<file path="src/rtl/bram_fifo_arb.sv">
`default_nettype none
// +--------------------------------------------------------------------------+
// | Module   : bram_fifo_arb                                                 |
// | Brief    : Byte FIFO controller around an external dual-port RAM (sync   |
// |            write port, async read port). Two producers share the write   |
// |            port under round-robin arbitration; one consumer drains       |
// |            first-word-fall-through data from the async read port.        |
// | Options  : BRAM_FIFO_OVERFLOW_EN adds a sticky overflow output.          |
// | Revision : 1.0 - initial release                                         |
// +--------------------------------------------------------------------------+
module bram_fifo_arb #(
   parameter int ADDR_WIDTH = 11,
   parameter int DATA_WIDTH = 8
) (
   input  logic                  clk,
   input  logic                  reset,
   input  logic                  flush,
   input  logic                  wr0_valid,
   input  logic [DATA_WIDTH-1:0] wr0_data,
   output logic                  wr0_ready,
   input  logic                  wr1_valid,
   input  logic [DATA_WIDTH-1:0] wr1_data,
   output logic                  wr1_ready,
   output logic                  rd_valid,
   output logic [DATA_WIDTH-1:0] rd_data,
   input  logic                  rd_ready,
   output logic [ADDR_WIDTH:0]   count,
   output logic                  ram_we,
   output logic [ADDR_WIDTH-1:0] ram_a,
   output logic [DATA_WIDTH-1:0] ram_di,
   output logic [ADDR_WIDTH-1:0] ram_dpra,
   input  logic [DATA_WIDTH-1:0] ram_dpo
`ifdef BRAM_FIFO_OVERFLOW_EN
   ,
   output logic                  overflow
`endif
);

   localparam logic [ADDR_WIDTH:0]   C_DEPTH   = (ADDR_WIDTH+1)'(1) << ADDR_WIDTH;
   localparam logic [ADDR_WIDTH:0]   C_CNT_ONE = (ADDR_WIDTH+1)'(1);
   localparam logic [ADDR_WIDTH-1:0] C_PTR_ONE = ADDR_WIDTH'(1);

   logic [ADDR_WIDTH-1:0] wr_ptr_q, wr_ptr_d;
   logic [ADDR_WIDTH-1:0] rd_ptr_q, rd_ptr_d;
   logic [ADDR_WIDTH:0]   count_q, count_d;
   logic                  last_grant_q, last_grant_d;

   logic w_full;
   logic w_empty;
   logic w_gnt0;
   logic w_gnt1;
   logic w_push;
   logic w_pop;

   // Round-robin grant, ready generation and RAM port drive.
   // Readies are also gated by reset so an asserted reset blocks writes
   // immediately, without waiting for a clock edge.
   always_comb begin
      w_full    = (count_q == C_DEPTH);
      w_empty   = (count_q == '0);
      w_gnt0    = wr0_valid & (~wr1_valid | last_grant_q);
      w_gnt1    = wr1_valid & (~wr0_valid | ~last_grant_q);
      wr0_ready = w_gnt0 & ~w_full & ~flush & ~reset;
      wr1_ready = w_gnt1 & ~w_full & ~flush & ~reset;
      w_push    = (wr0_valid & wr0_ready) | (wr1_valid & wr1_ready);
      rd_valid  = ~w_empty;
      w_pop     = rd_valid & rd_ready & ~flush;
      rd_data   = ram_dpo;
      count     = count_q;
      ram_we    = w_push;
      ram_a     = wr_ptr_q;
      ram_di    = w_gnt1 ? wr1_data : wr0_data;
      ram_dpra  = rd_ptr_q;
   end

   // Next-state for pointers, occupancy and arbitration history.
   always_comb begin
      wr_ptr_d     = wr_ptr_q;
      rd_ptr_d     = rd_ptr_q;
      count_d      = count_q;
      last_grant_d = last_grant_q;
      if (w_push) begin
         wr_ptr_d     = wr_ptr_q + C_PTR_ONE;
         last_grant_d = w_gnt1;
      end
      if (w_pop) begin
         rd_ptr_d = rd_ptr_q + C_PTR_ONE;
      end
      unique case ({w_push, w_pop})
         2'b10:   count_d = count_q + C_CNT_ONE;
         2'b01:   count_d = count_q - C_CNT_ONE;
         default: count_d = count_q;
      endcase
      // Flush clears occupancy but keeps the arbitration history.
      if (flush) begin
         wr_ptr_d = '0;
         rd_ptr_d = '0;
         count_d  = '0;
      end
   end

   // State registers with asynchronous reset.
   always_ff @(posedge clk or posedge reset) begin
      if (reset) begin
         wr_ptr_q     <= '0;
         rd_ptr_q     <= '0;
         count_q      <= '0;
         last_grant_q <= 1'b1;
      end else begin
         wr_ptr_q     <= wr_ptr_d;
         rd_ptr_q     <= rd_ptr_d;
         count_q      <= count_d;
         last_grant_q <= last_grant_d;
      end
   end

`ifdef BRAM_FIFO_OVERFLOW_EN
   logic overflow_q, overflow_d;

   // Sticky flag: a producer offered data while the FIFO was full.
   always_comb begin
      overflow_d = overflow_q;
      if (flush) begin
         overflow_d = 1'b0;
      end else if ((wr0_valid | wr1_valid) & w_full) begin
         overflow_d = 1'b1;
      end
      overflow = overflow_q;
   end

   // Overflow register with asynchronous reset.
   always_ff @(posedge clk or posedge reset) begin
      if (reset) begin
         overflow_q <= 1'b0;
      end else begin
         overflow_q <= overflow_d;
      end
   end
`endif

endmodule
`default_nettype wire

</file>
<file path="config.mk">
export PLATFORM = asap7
export DESIGN_NAME = bram_fifo_arb
export DESIGN_NICKNAME = d
export VERILOG_FILES = /design/src/rtl/bram_fifo_arb.sv
export SDC_FILE = /design/constraint.sdc
export NUM_CORES = 1
export LEC_CHECK = 0
export ABC_AREA = 1
export BUFFER_PORTS_ARGS = -buffer_cell BUFx4_ASAP7_75t_R
export CAP_MARGIN = 25
export CORE_UTILIZATION = 50
export CORNER = TC
export CTS_CLUSTER_SIZE = 10
export DETAILED_ROUTE_END_ITERATION = 16
export PLACE_DENSITY = 0.86
export SLEW_MARGIN = 20
export SYNTH_ARGS = -nofsm -noshare
export SYNTH_HDL_FRONTEND = slang
export SYNTH_SLANG_ARGS = --single-unit
</file>
<file path="constraint.sdc">
# times in ps, capacitances in fF
create_clock -name clk -period 540 [get_ports clk]
set_input_delay 54 -clock clk [delete_from_list [all_inputs] [get_ports clk]]
set_output_delay 54 -clock clk [all_outputs]
set_load 1 [all_outputs]
</file>
== Word-level counts from Yosys, hierarchy flattened ==
Cells that the tools add are included.

* Add/subtract/negate cells: 4
* Multipliers: 0
* Divide/modulo/power cells: 0
* Magnitude comparators: 0
* Equal/unequal tests: 3
* Shift-type cells: 0
* Muxes and demuxes: 7
* Bitwise operators: 22
* Reductions and logical operators: 4

{| class="wikitable"
|+ Operators with widths
! kind !! count
|-
| 11-bit two-way mux || 4
|-
| 12-bit one-hot mux with 2 select lines || 1
|-
| 11-bit by 1-bit adder with 11-bit output (second input constant) || 2
|-
| 12-bit by 1-bit adder with 12-bit output (second input constant) || 1
|-
| 1-bit bitwise AND || 12
|-
| 12-bit == test (second input constant) || 1
|-
| 12-bit zero test || 1
|-
| 12-bit two-way mux || 1
|-
| 12-bit by 1-bit subtractor with 12-bit output (second input constant) || 1
|-
| 8-bit two-way mux || 1
|-
| 1-bit NOT || 7
|-
| 2-bit nonzero test || 2
|-
| 1-bit bitwise OR || 3
|-
| 3-bit nonzero test || 1
|-
| 2-bit by 1-bit == test with 1-bit output (second input constant) || 1
|-
| 2-bit == test (second input constant) || 1
|}

* Bits in registers: 35
* Latch bits: 0
* RAM bits: 0
* ROM bits: 0
* Input port bits: 30
* Word-level logic and storage cells: 44
* Memories: 0

== Depth between registers and ports, before layout ==
Gate-level depths: netlist (run 1).

* Depth in word-level cells: 11
* Gate-level depth with buffers: 16
* Mapped depth without buffers: 15

== Least setup slack after synthesis (run 1) ==
Ideal clock, no wire load.

* Path type: reg-to-reg
* Start point: register count_q[6], in the netlist count[6]
* End point: register count_q[10], in the netlist count[10]
* Library setup time: 23.4 ps
* Arrival: 388.2 ps
* Setup slack: 128.4 ps
* Cell stages (with the launch flop): 16
* Period minus slack after synthesis: 411.6 ps
* Path through: DFFASRHQNx1 NAND2x2 NOR2x2 NAND2x1 OAI22x1 NAND2x2 BUFx12f INVx3 FAx1 INVx1 NAND3x1 NOR2x1 AOI21x1 OAI21x1 AND2x2 OAI21x1

* Longest elaborated chain between the ends: 10
* Elaborated cells on any way between the ends: 22
* Those cells by class: add/sub (2); eq/ne (3); mux (2); bitwise (13); reduce/logical (2)

{| class="wikitable"
|+ Ends and longest elaborated chain
! element !! line !! source
|-
| start: declaration || 45 || <nowiki>logic [ADDR_WIDTH:0] count_q, count_d;</nowiki>
|-
| start signal: assignment || 112 || <nowiki>count_q <= count_d;</nowiki>
|-
| 12-bit == test || 59 || <nowiki>w_full = (count_q == C_DEPTH);</nowiki>
|-
| 1-bit NOT || 63, 64 ||
|-
| 1-bit bitwise AND, on equally long branches (3 in a row) || 63, 64 ||
|-
| 1-bit bitwise AND || 65 || <nowiki>w_push = (wr0_valid & wr0_ready) | (wr1_valid & wr1_ready);</nowiki>
|-
| 1-bit bitwise OR || 65 ||
|-
| 2-bit by 1-bit == test with 1-bit output / 2-bit == test (equally long branches) || 89 || <nowiki>unique case ({w_push, w_pop})</nowiki>
|-
| 12-bit one-hot mux with 2 select lines || 89 ||
|-
| 12-bit two-way mux || 95 || <nowiki>if (flush) begin</nowiki>
|}

Parallel ways exist; a longest one is shown, timed or not.
A chain may end at the register's enable or synchronous reset.

== Final worst setup path (run 1) ==
* Start point: register count_q[2], in the netlist count[2]
* End point: register count_q[10], in the netlist count[10]

Same word-level chain as after synthesis.

==> results of run 1 <==
==> layout by cell type (no fill, tap or decap), types with 5 or more instances in the layout <==
cell type | Yosys | layout
TIEHIx1 | 1 | 35
NAND3x1 | 7 | 7
BUFx4 | 0 | 67
OAI21x1 | 18 | 18
OA21x2 | 9 | 9
NOR2x1 | 19 | 19
AND2x2 | 22 | 22
AO21x1 | 24 | 24
DFFASRHQNx1 | 35 | 35
AO32x1 | 8 | 8
BUFx2 | 10 | 5
AND3x1 | 11 | 11
NAND2x1 | 28 | 28
XOR2x2 | 12 | 12
NOR2x2 | 10 | 10
INVx1 | 53 | 53
NAND2x2 | 5 | 5
==> routing by layer <==
layer	wire, um	up-vias	track usage (%)
M1	-	1125	-
M2	285	1542	18.76
M3	382	182	16.15
M4	79	48	2.775
M5	25	2	2.188
M6	0	0	0.05376
M7	0	-	0
==> sequential cells by signal, indices dropped and copies added (netlist names) <==
name / cells
count: 12
ram_dpra: 11
last_grant_q: 1
ram_a: 11
==> worst max-delay path by stage <==
stage / to / slack, ps / depth (start not counted)
finish: count[10]$_DFFE_PP0P_ / 82 / 15
global route: count[10]$_DFFE_PP0P_ / 61 / 15
CTS: count[10]$_DFFE_PP0P_ / 82 / 15
detailed placement: count[10]$_DFFE_PP0P_ / 83 / 15
global placement: count[10]$_DFFE_PP0P_ / 96 / 15
floorplan: count[10]$_DFFE_PP0P_ / 128 / 15
==> power by group through the flow <==
stage / Sequential, mW / Combinational [mW] / Clock [mW]
final: 0.0927 / 0.237 / 0.0452
after detailed placement: 0.0945 / 0.237 / 0
after global placement: 0.0940 / 0.235 / 0
after floorplan: 0.0920 / 0.192 / 0
after global routing: 0.0941 / 0.248 / 0.0485
after CTS: 0.0926 / 0.238 / 0.0461
==> kinds of logic after synthesis <==
| kind of cell | count (synthesis) |
|---|---|
| other | 1 |
| buffers and inverters | 71 |
| XOR/XNOR | 15 |
| AO/OA/AOI/OAI | 73 |
| AND/OR/NAND/NOR | 110 |
| flip-flops | 35 |
| adder cells (fa/ha/maj) | 1 |
==> final cells by class <==
type,instances,area share (%)
Clock buffer,6,1.104
Clock inverter,2,0.3879
Inverter,59,5.521
Multi-Input combinational cell,199,44.70
Sequential cell,35,27.16
Tap cell,64,3.820
Tie cell,35,3.133
Timing Repair Buffer,68,14.17
==> critical path: stages, from the launching register on <==
cell	delay, ps
DFFASRHQNx1	81
NAND2x1	24
NOR2x2	18
NAND2x1	15
OAI21x1	25
NOR2x2	33
NAND2x2	51
INVx3	28
FAx1	27
INVx1	19
NAND3x1	29
NOR2x1	17
AOI21x1	19
OAI21x1	15
AND2x2	23
OAI21x1	11
==> through the flow <==
stage	power (mW)	setup WS (ps)	hold WS, ps	area, um^2	utilization, %
2_1_floorplan	0.2837	128.4	61.60	40.59	-
3_3_place_gp	0.3293	95.97	66.06	48.13	63.29
3_5_place_dp	0.3318	83.39	65.80	48.13	63.29
4_1_cts	0.3768	82.38	38.00	48.86	64.24
5_1_grt	0.3911	60.61	36.09	48.86	64.24
6_report	0.3745	81.76	40.01	48.86	64.24
==> results_dict.tcl, run 1 <==
set metrics [dict create \
    reg2regPathDepth 15 \
    synth_common_cells "INVx1 (53), DFFASRHQNx1 (35), NAND2x1 (28)" \
    worstMarginPinSlew_ps 183.3 \
    grt_overflow 0 \
    worstReg2RegStart "count[2]$_DFFE_PP0P_" \
    setup_tns_ps 0 \
    place.gp.congestion 0.5302 \
    cts_hold_buf 0 \
    die_x_um 10.84 \
    r2r_setup_slack_ps 82 \
    leakage_nw 39.22 \
    cp.arrival_ps 493 \
    powerDensity_mw_per_mm2 7665 \
    drcViolationCount 0 \
    ys_seq_elements 35 \
    grt_pass1_vias 2747 \
    syn-instance-count 306 \
    dpl.cell_count 460 \
    initial_utilization_pct 51.42 \
    criticalPathCategory "register to register" \
    cts_buffers 5 \
    crit_fanout 15 \
    rows 32 \
    grt_max_degree 21 \
    clock-skew-final_ps 5.089 \
    cts_root_buf "BUFx2" \
    pwr-share-seq_pct 24.8 \
    min_path_type "input port to register" \
    synth_comb_area_leader "simple AND/OR/NAND/NOR gates" \
    diodes 0 \
    final_nets 434 \
    cts_tree "done" \
    ys.flop_type "DFFASRHQNx1" \
    port_buffers 67 \
    yosysMostFrequentCell "INVx1" \
    wl_per_cell_um 1.650 \
    peakVddDrop_v 0.002119 \
    dpl.hpwl_um 648.1 \
    syn_area_per_cell_um2 0.1278 \
    timing.max_cap.violations 0 \
    startpoint_type "register" \
    final_max_slew_viol_count 0 \
    grt_pass1_wl_um 1277 \
    hold_path_depth 3 \
    die-area_um2 117.6 \
    switchingPower_uw 180.3 \
    synth_compound_area_share_pct 20.13 \
    antenna_left 0 \
    viasPerCell 6.194 \
    final_cells 468 \
    grt_usage_pct 8.164 \
    synthAdderAreaFrac_pct 0.5220 \
    setup_viol 0 \
    core-area_um2 76.05 \
    r2r-end "count[10]$_DFFE_PP0P_" \
    drt_iter0_markers 86 \
    synthesis.area_um2 39.10 \
    synth.area.top_cells "DFFASRHQNx1 (34%), NAND2x1 (6.3%), INVx1 (5.9%), AO21x1 (5.4%), OAI21x1 (5.4%)" \
    clock.fmax_mhz 2182 \
    die_h_um 10.84 \
    hold_viol 0 \
    seq_area_frac_synth_pct 33.93 \
    ctsHtreeMaxLevel 2 \
    synth_simple_gate_area_share_pct 28.97 \
    p_int_uw 194.1 \
    clkSlewWorstSetupHoldPaths_ps 36 \
    clock_path_buffers 2 \
    min_from "flush" \
    drive_gt1_share_pct 35.64 \
    yosysTopAreaCell "DFFASRHQNx1" \
    ios 84 \
    drt-total-wl_um 772 \
    fin_crit_ps 458.2 \
    p_clk_share_pct 12.1 \
    syn_to_final_growth_pct 24.94 \
    clock_sinks 35 \
    p_sw_share_pct 48.15 \
    dr.pass1.iters 4 \
    synthXorXnorAreaFrac_pct 6.227 \
    cts_setup_buffers 0 \
    crit_start "count[2]$_DFFE_PP0P_" \
    yosysWarnings 1 \
    synth.distinct_cells 34 \
    multi_input_area_um2 21.84 \
    clk_latency_ps 53 \
    async_flop_share_pct 100.0 \
    rsz0062_at_grt "false" \
    comb_power_share_pct 63.2 \
    status "finished clean" \
    register_area_um2 13.27 \
    worstSetupEndpointType "register" \
    cts_resized 0 \
    finalCritPeriodShare_pct 84.86 \
    worstPathRequired_ps 575 \
    num_vias 2899 \
    slew_headroom_pct 42.72 \
    fillers 404 \
    holdPathEnd "ram_dpra[10]$_DFFE_PP0P_" \
    synth_top_area_share_pct 33.93 \
]
Note: power is estimated with default switching activity, not from simulation.
==> run 2: changes to the inputs <==
CORE_UTILIZATION = 49   (was 50)
PLACE_DENSITY = 0.88   (was 0.86)
clock period = 370 ps   (was 540 ps; I/O delays follow)
==> run 2 against run 1 <==
The run now ends with negative setup slack unresolved. Final cell count is 9.0% higher. Combinational power is 89% higher. Die area is 1.7% higher. Non-clock buffer count is 42 higher. Global-route usage is 0.64 points higher. Setup slack worse by 87 ps. Wire length is 8.3% higher. Sequential power is 34% higher. First-iteration DRC count is 38% lower. Utilization is 4.6 points higher. Critical path type unchanged. Largest cell class unchanged.
==> results_dict.tcl, run 2 (synthesis gave the netlist of run 1 again) <==
set metrics [dict create \
    startpoint_type "register" \
    slew_headroom_pct 71.73 \
    fin_util_pct 68.88 \
    cp.arrival_ps 411 \
    p_clk_share_pct 10.7 \
    peakVddDrop_v 0.003759 \
    grt_pass1_wl_um 1386 \
    cts_buffers 5 \
    die_x_um 10.93 \
    dpl.hpwl_um 673.5 \
    min_path_type "input port to register" \
    grt_usage_pct 8.804 \
    grt_pass1_vias 2977 \
    wl_per_cell_um 1.639 \
    dr.pass1.iters 3 \
    antenna_left 0 \
    cts_tree "done" \
    pwr-share-seq_pct 19.3 \
    ios 84 \
    initial_utilization_pct 51.11 \
    timing.final.ws_setup_ps -5.687 \
    clk_latency_ps 53 \
    rows 32 \
    fin_crit_ps 375.7 \
    leakage_nw 45.16 \
    place.gp.congestion 0.5377 \
    worstPathRequired_ps 406 \
    p_sw_share_pct 44.87 \
    timing.max_cap.violations 0 \
    pre_cts_ws_ps -2.220 \
    port_buffers 67 \
    crit_fanout 4 \
    clock_path_buffers 2 \
    final_nets 476 \
    largest_reg_flops 12 \
    whs_ps 7.609 \
    clock_sinks 35 \
    grt_overflow 0 \
    die_h_um 10.93 \
    die-area_um2 119.5 \
    criticalPathCategory "register to register" \
    worstSetupEndpointType "register" \
    finalCritPeriodShare_pct 101.5 \
    drt_iter0_markers 53 \
    syn_to_final_growth_pct 34.79 \
    status "finished, violations left" \
    cts_root_buf "BUFx2" \
    clkSlewWorstSetupHoldPaths_ps 36 \
    ctsHtreeMaxLevel 2 \
    rsz0062_at_grt "true" \
    layout_commonest_cell "BUFx4" \
    clock-skew-final_ps 4.484 \
    num_vias 3088 \
    drive_gt1_share_pct 42.15 \
    powerDensity_mw_per_mm2 12130 \
    final_max_slew_viol_count 0 \
    violations "negative setup slack" \
    drcViolationCount 0 \
    setup_viol 5 \
    switchingPower_uw 286.9 \
    diodes 0 \
    hold_viol 0 \
    power_uw 639.5 \
    worstMarginPinSlew_ps 90.45 \
    clock.fmax_mhz 2662 \
    grt_max_degree 29 \
    drt-total-wl_um 836 \
    p_int_uw 352.5 \
    layout_common_cells "BUFx4 (67), INVx1 (52), BUFx3 (40)" \
    viasPerCell 6.055 \
    comb_power_share_pct 69.9 \
    core-area_um2 76.52 \
]
-- run 2: critical path, cell delays in order, from the launching register on --
cell         delay, ps
DFFASRHQNx1         73
NAND2x2             17
NOR2x2              17
NAND2x2             12
OAI21x1             20
NOR2x2              18
NAND2x2             28
INVx8               10
FAx1                20
INVx1               19
NAND3x1             28
NOR2x1              19
AOI21x1             21
OAI21x1             15
AND2x2              24
OAI21x1             12
-- run 2: power groups by stage --
stage | logic [mW] | registers [mW] | clock network [mW]
after floorplan | 0.285 | 0.134 | 0
after global placement | 0.415 | 0.126 | 0
after detailed placement | 0.420 | 0.126 | 0
after CTS | 0.430 | 0.124 | 0.0701
after global routing | 0.467 | 0.125 | 0.0726
final | 0.447 | 0.124 | 0.0687
-- run 2: routing by layer --
layer | global-route usage, % | wire length [um] | up-vias
M1 | - | - | 1209
M2 | 19.42 | 291 | 1614
M3 | 18.88 | 435 | 221
M4 | 2.493 | 89 | 44
M5 | 1.760 | 20 | 0
M6 | 0 | 0 | 0
M7 | 0 | 0 | -
-- run 2: per-stage QoR --
step / setup TNS, ps / area, um^2 / cells
global placement: 0 / 50.94 / 490
finish: -20.47 / 52.71 / 510
detailed placement: -3.775 / 50.94 / 490
global route: -117.6 / 52.71 / 510
floorplan: -106.6 / 40.72 / 340
CTS: -6.458 / 52.09 / 503
-- run 2: worst paths after layout --
| check | start | end | slack, ps | depth (start not counted) |
|---|---|---|---|---|
| max in group asynchronous | reset | count[5]$_DFFE_PP0P_ | 259 | 4 |
| min in group asynchronous | reset | count[10]$_DFFE_PP0P_ | 18 | 3 |
| hold / removal | flush | ram_a[5]$_DFFE_PP0P_ | 8 | 3 |
| hold reg to reg | ram_dpra[8]$_DFFE_PP0P_ | ram_dpra[8]$_DFFE_PP0P_ | 72 | 2 |
| setup reg to reg | count[5]$_DFFE_PP0P_ | count[10]$_DFFE_PP0P_ | -6 | 15 |
| setup / recovery | count[5]$_DFFE_PP0P_ | count[10]$_DFFE_PP0P_ | -6 | 15 |
-- run 2: repair_timing --
action,CTS,global route
setup endpoints to repair,4,7
setup buffers,4,6
pin swaps,4,9
hold buffers,0,1
gates resized for setup,0,1
endpoints found under the hold margin,0,6
cloned,1,0
-- run 2: cell type report --
cell class | count | area, um^2
Clock inverter | 1 | 0.08748
Inverter | 59 | 2.785
Multi-Input combinational cell | 199 | 21.90
Clock buffer | 7 | 0.6415
Tap cell | 64 | 1.866
Fill cell | 360 | 23.81
Tie cell | 35 | 1.531
Timing Repair Buffer | 110 | 10.63
Sequential cell | 35 | 13.27
==> run 3: changes to the inputs <==
CORE_UTILIZATION = 45   (was 49)
GPL_TIMING_DRIVEN = 0   (was not set)
PLACE_DENSITY = 0.83   (was 0.88)
SKIP_CTS_REPAIR_TIMING = 1   (was not set)
==> run 3 against run 2 <==
The run still ends with negative setup slack unresolved. Largest power group unchanged. Highest routed layer unchanged. Final cell count rose by 2.5%. Utilization down 5.6 points. Via count grew 1.3%.
==> results_dict.tcl, run 3 (synthesis gave the netlist of run 1 again) <==
set metrics [dict create \
    ctsHtreeMaxLevel 2 \
    cts_buffers 5 \
    viasPerCell 5.979 \
    slew_headroom_pct 50.88 \
    wl_per_cell_um 1.604 \
    status "finished, violations left" \
    final_cells 523 \
    startpoint_type "register" \
    ios 84 \
    antenna_left 0 \
    core-area_um2 85.26 \
    worstReg2RegStart "count[5]$_DFFE_PP0P_" \
    drcViolationCount 0 \
    clk_latency_ps 54 \
    min_path_type "input port to register" \
    die_x_um 11.32 \
    min_from "flush" \
    crit_fanout 6 \
    leakage_nw 46.58 \
    hold_viol 0 \
    criticalPathCategory "register to register" \
    grt_usage_pct 7.749 \
    fin_crit_ps 415.1 \
    cp.arrival_ps 450 \
    port_buffers 74 \
    die-area_um2 128.2 \
    rsz0062_at_grt "true" \
    place.gp.congestion 0.5223 \
    grt_overflow 0 \
    num_vias 3127 \
    drt-total-wl_um 839 \
    syn_to_final_growth_pct 38.07 \
    clkSlewWorstSetupHoldPaths_ps 36 \
    die_h_um 11.32 \
    dpl.cell_count 482 \
    initial_utilization_pct 45.86 \
    timing.final.ws_setup_ps -45.09 \
    powerDensity_mw_per_mm2 11510 \
    crit_start "count[5]$_DFFE_PP0P_" \
    dr.pass1.iters 4 \
    final_max_slew_viol_count 0 \
    finalCritPeriodShare_pct 112.2 \
    cts_tree "done" \
    reg2regPathDepth 15 \
    timing.max_cap.violations 0 \
    setup_viol 7 \
    final_nets 485 \
    setup_tns_ps -201.5 \
    clock_sinks 35 \
    clock.fmax_mhz 2409 \
    largest_reg_flops 12 \
    clock_path_buffers 2 \
    worstSetupEndpointType "register" \
    drive_gt1_share_pct 43.74 \
    hold_path_depth 3 \
    fin_util_pct 63.32 \
    cts_root_buf "BUFx2" \
    drt_iter0_markers 46 \
    clock-skew-final_ps 4.835 \
    peakVddDrop_v 0.004168 \
    grt_pass1_wl_um 1281 \
    dpl.hpwl_um 632.2 \
    grt_pass1_vias 2869 \
    grt_max_degree 36 \
    violations "negative setup slack" \
    worstPathRequired_ps 405 \
    layout_commonest_cell "BUFx4" \
    rows 34 \
    pre_cts_ws_ps -69.53 \
    diodes 0 \
    worstMarginPinSlew_ps 157.2 \
    layout_common_cells "BUFx4 (74), INVx1 (50), DFFASRHQNx1 (35), TIEHIx1 (35), BUFx3 (31)" \
]
-- run 3: layout make-up --
class                           instances  area, um^2
Buffer                                 12       1.327
Clock buffer                            7      0.6415
Clock inverter                          1     0.08748
Fill cell                             443       31.27
Inverter                               59       2.814
Multi-Input combinational cell        200       22.00
Sequential cell                        35       13.27
Tap cell                               68       1.983
Tie cell                               35       1.531
Timing Repair Buffer                  106       10.34
-- run 3: per-stage QoR --
| stage | hold slack [ps] | cell area, um^2 | power [mW] |
|---|---|---|---|
| 2_1_floorplan | 60.26 | 40.72 | 0.4189 |
| 3_3_place_gp | 63.33 | 50.26 | 0.4939 |
| 3_5_place_dp | 64.86 | 50.27 | 0.4977 |
| 4_1_cts | 1.052 | 51.00 | 0.5668 |
| 5_1_grt | 1.589 | 53.99 | 0.6434 |
| 6_report | 4.823 | 53.99 | 0.6215 |
-- run 3: layer usage --
layer / track usage [%] / wire (um) / up-vias
M5: 1.999 / 32 / 0
M7: 0 / 0 / -
M4: 3.052 / 106 / 41
M3: 15.52 / 407 / 196
M2: 17.36 / 292 / 1661
M6: 0 / 0 / 0
M1: - / - / 1229
-- run 3: worst paths after layout --
path | slack, ps | end
setup reg to reg | -45 | count[10]$_DFFE_PP0P_
min in group asynchronous | 24 | ram_a[6]$_DFFE_PP0P_
hold reg to reg | 65 | count[1]$_DFFE_PP0P_
hold / removal | 5 | ram_a[5]$_DFFE_PP0P_
setup / recovery | -45 | count[10]$_DFFE_PP0P_
max in group asynchronous | 277 | last_grant_q$_DFFE_PP1P_
-- run 3: critical path, stage by stage, from the launching register on --
cell and delay, ps:
DFFASRHQNx1 84, NAND2x2 28, NOR2x2 19, NAND2x2 19
OAI22x1 25, NAND2x2 31, BUFx12f 26, INVx8 8
FAx1 19, INVx1 19, NAND3x1 29, NOR2x1 17
AOI21x1 20, OAI21x1 14, AND2x2 23, OAI21x1 11
-- run 3: power by group --
part	total, mW	switching [mW]	internal (mW)
Clock	0.0695	0.0405	0.0290
Combinational	0.422	0.217	0.205
Sequential	0.130	0.0256	0.104
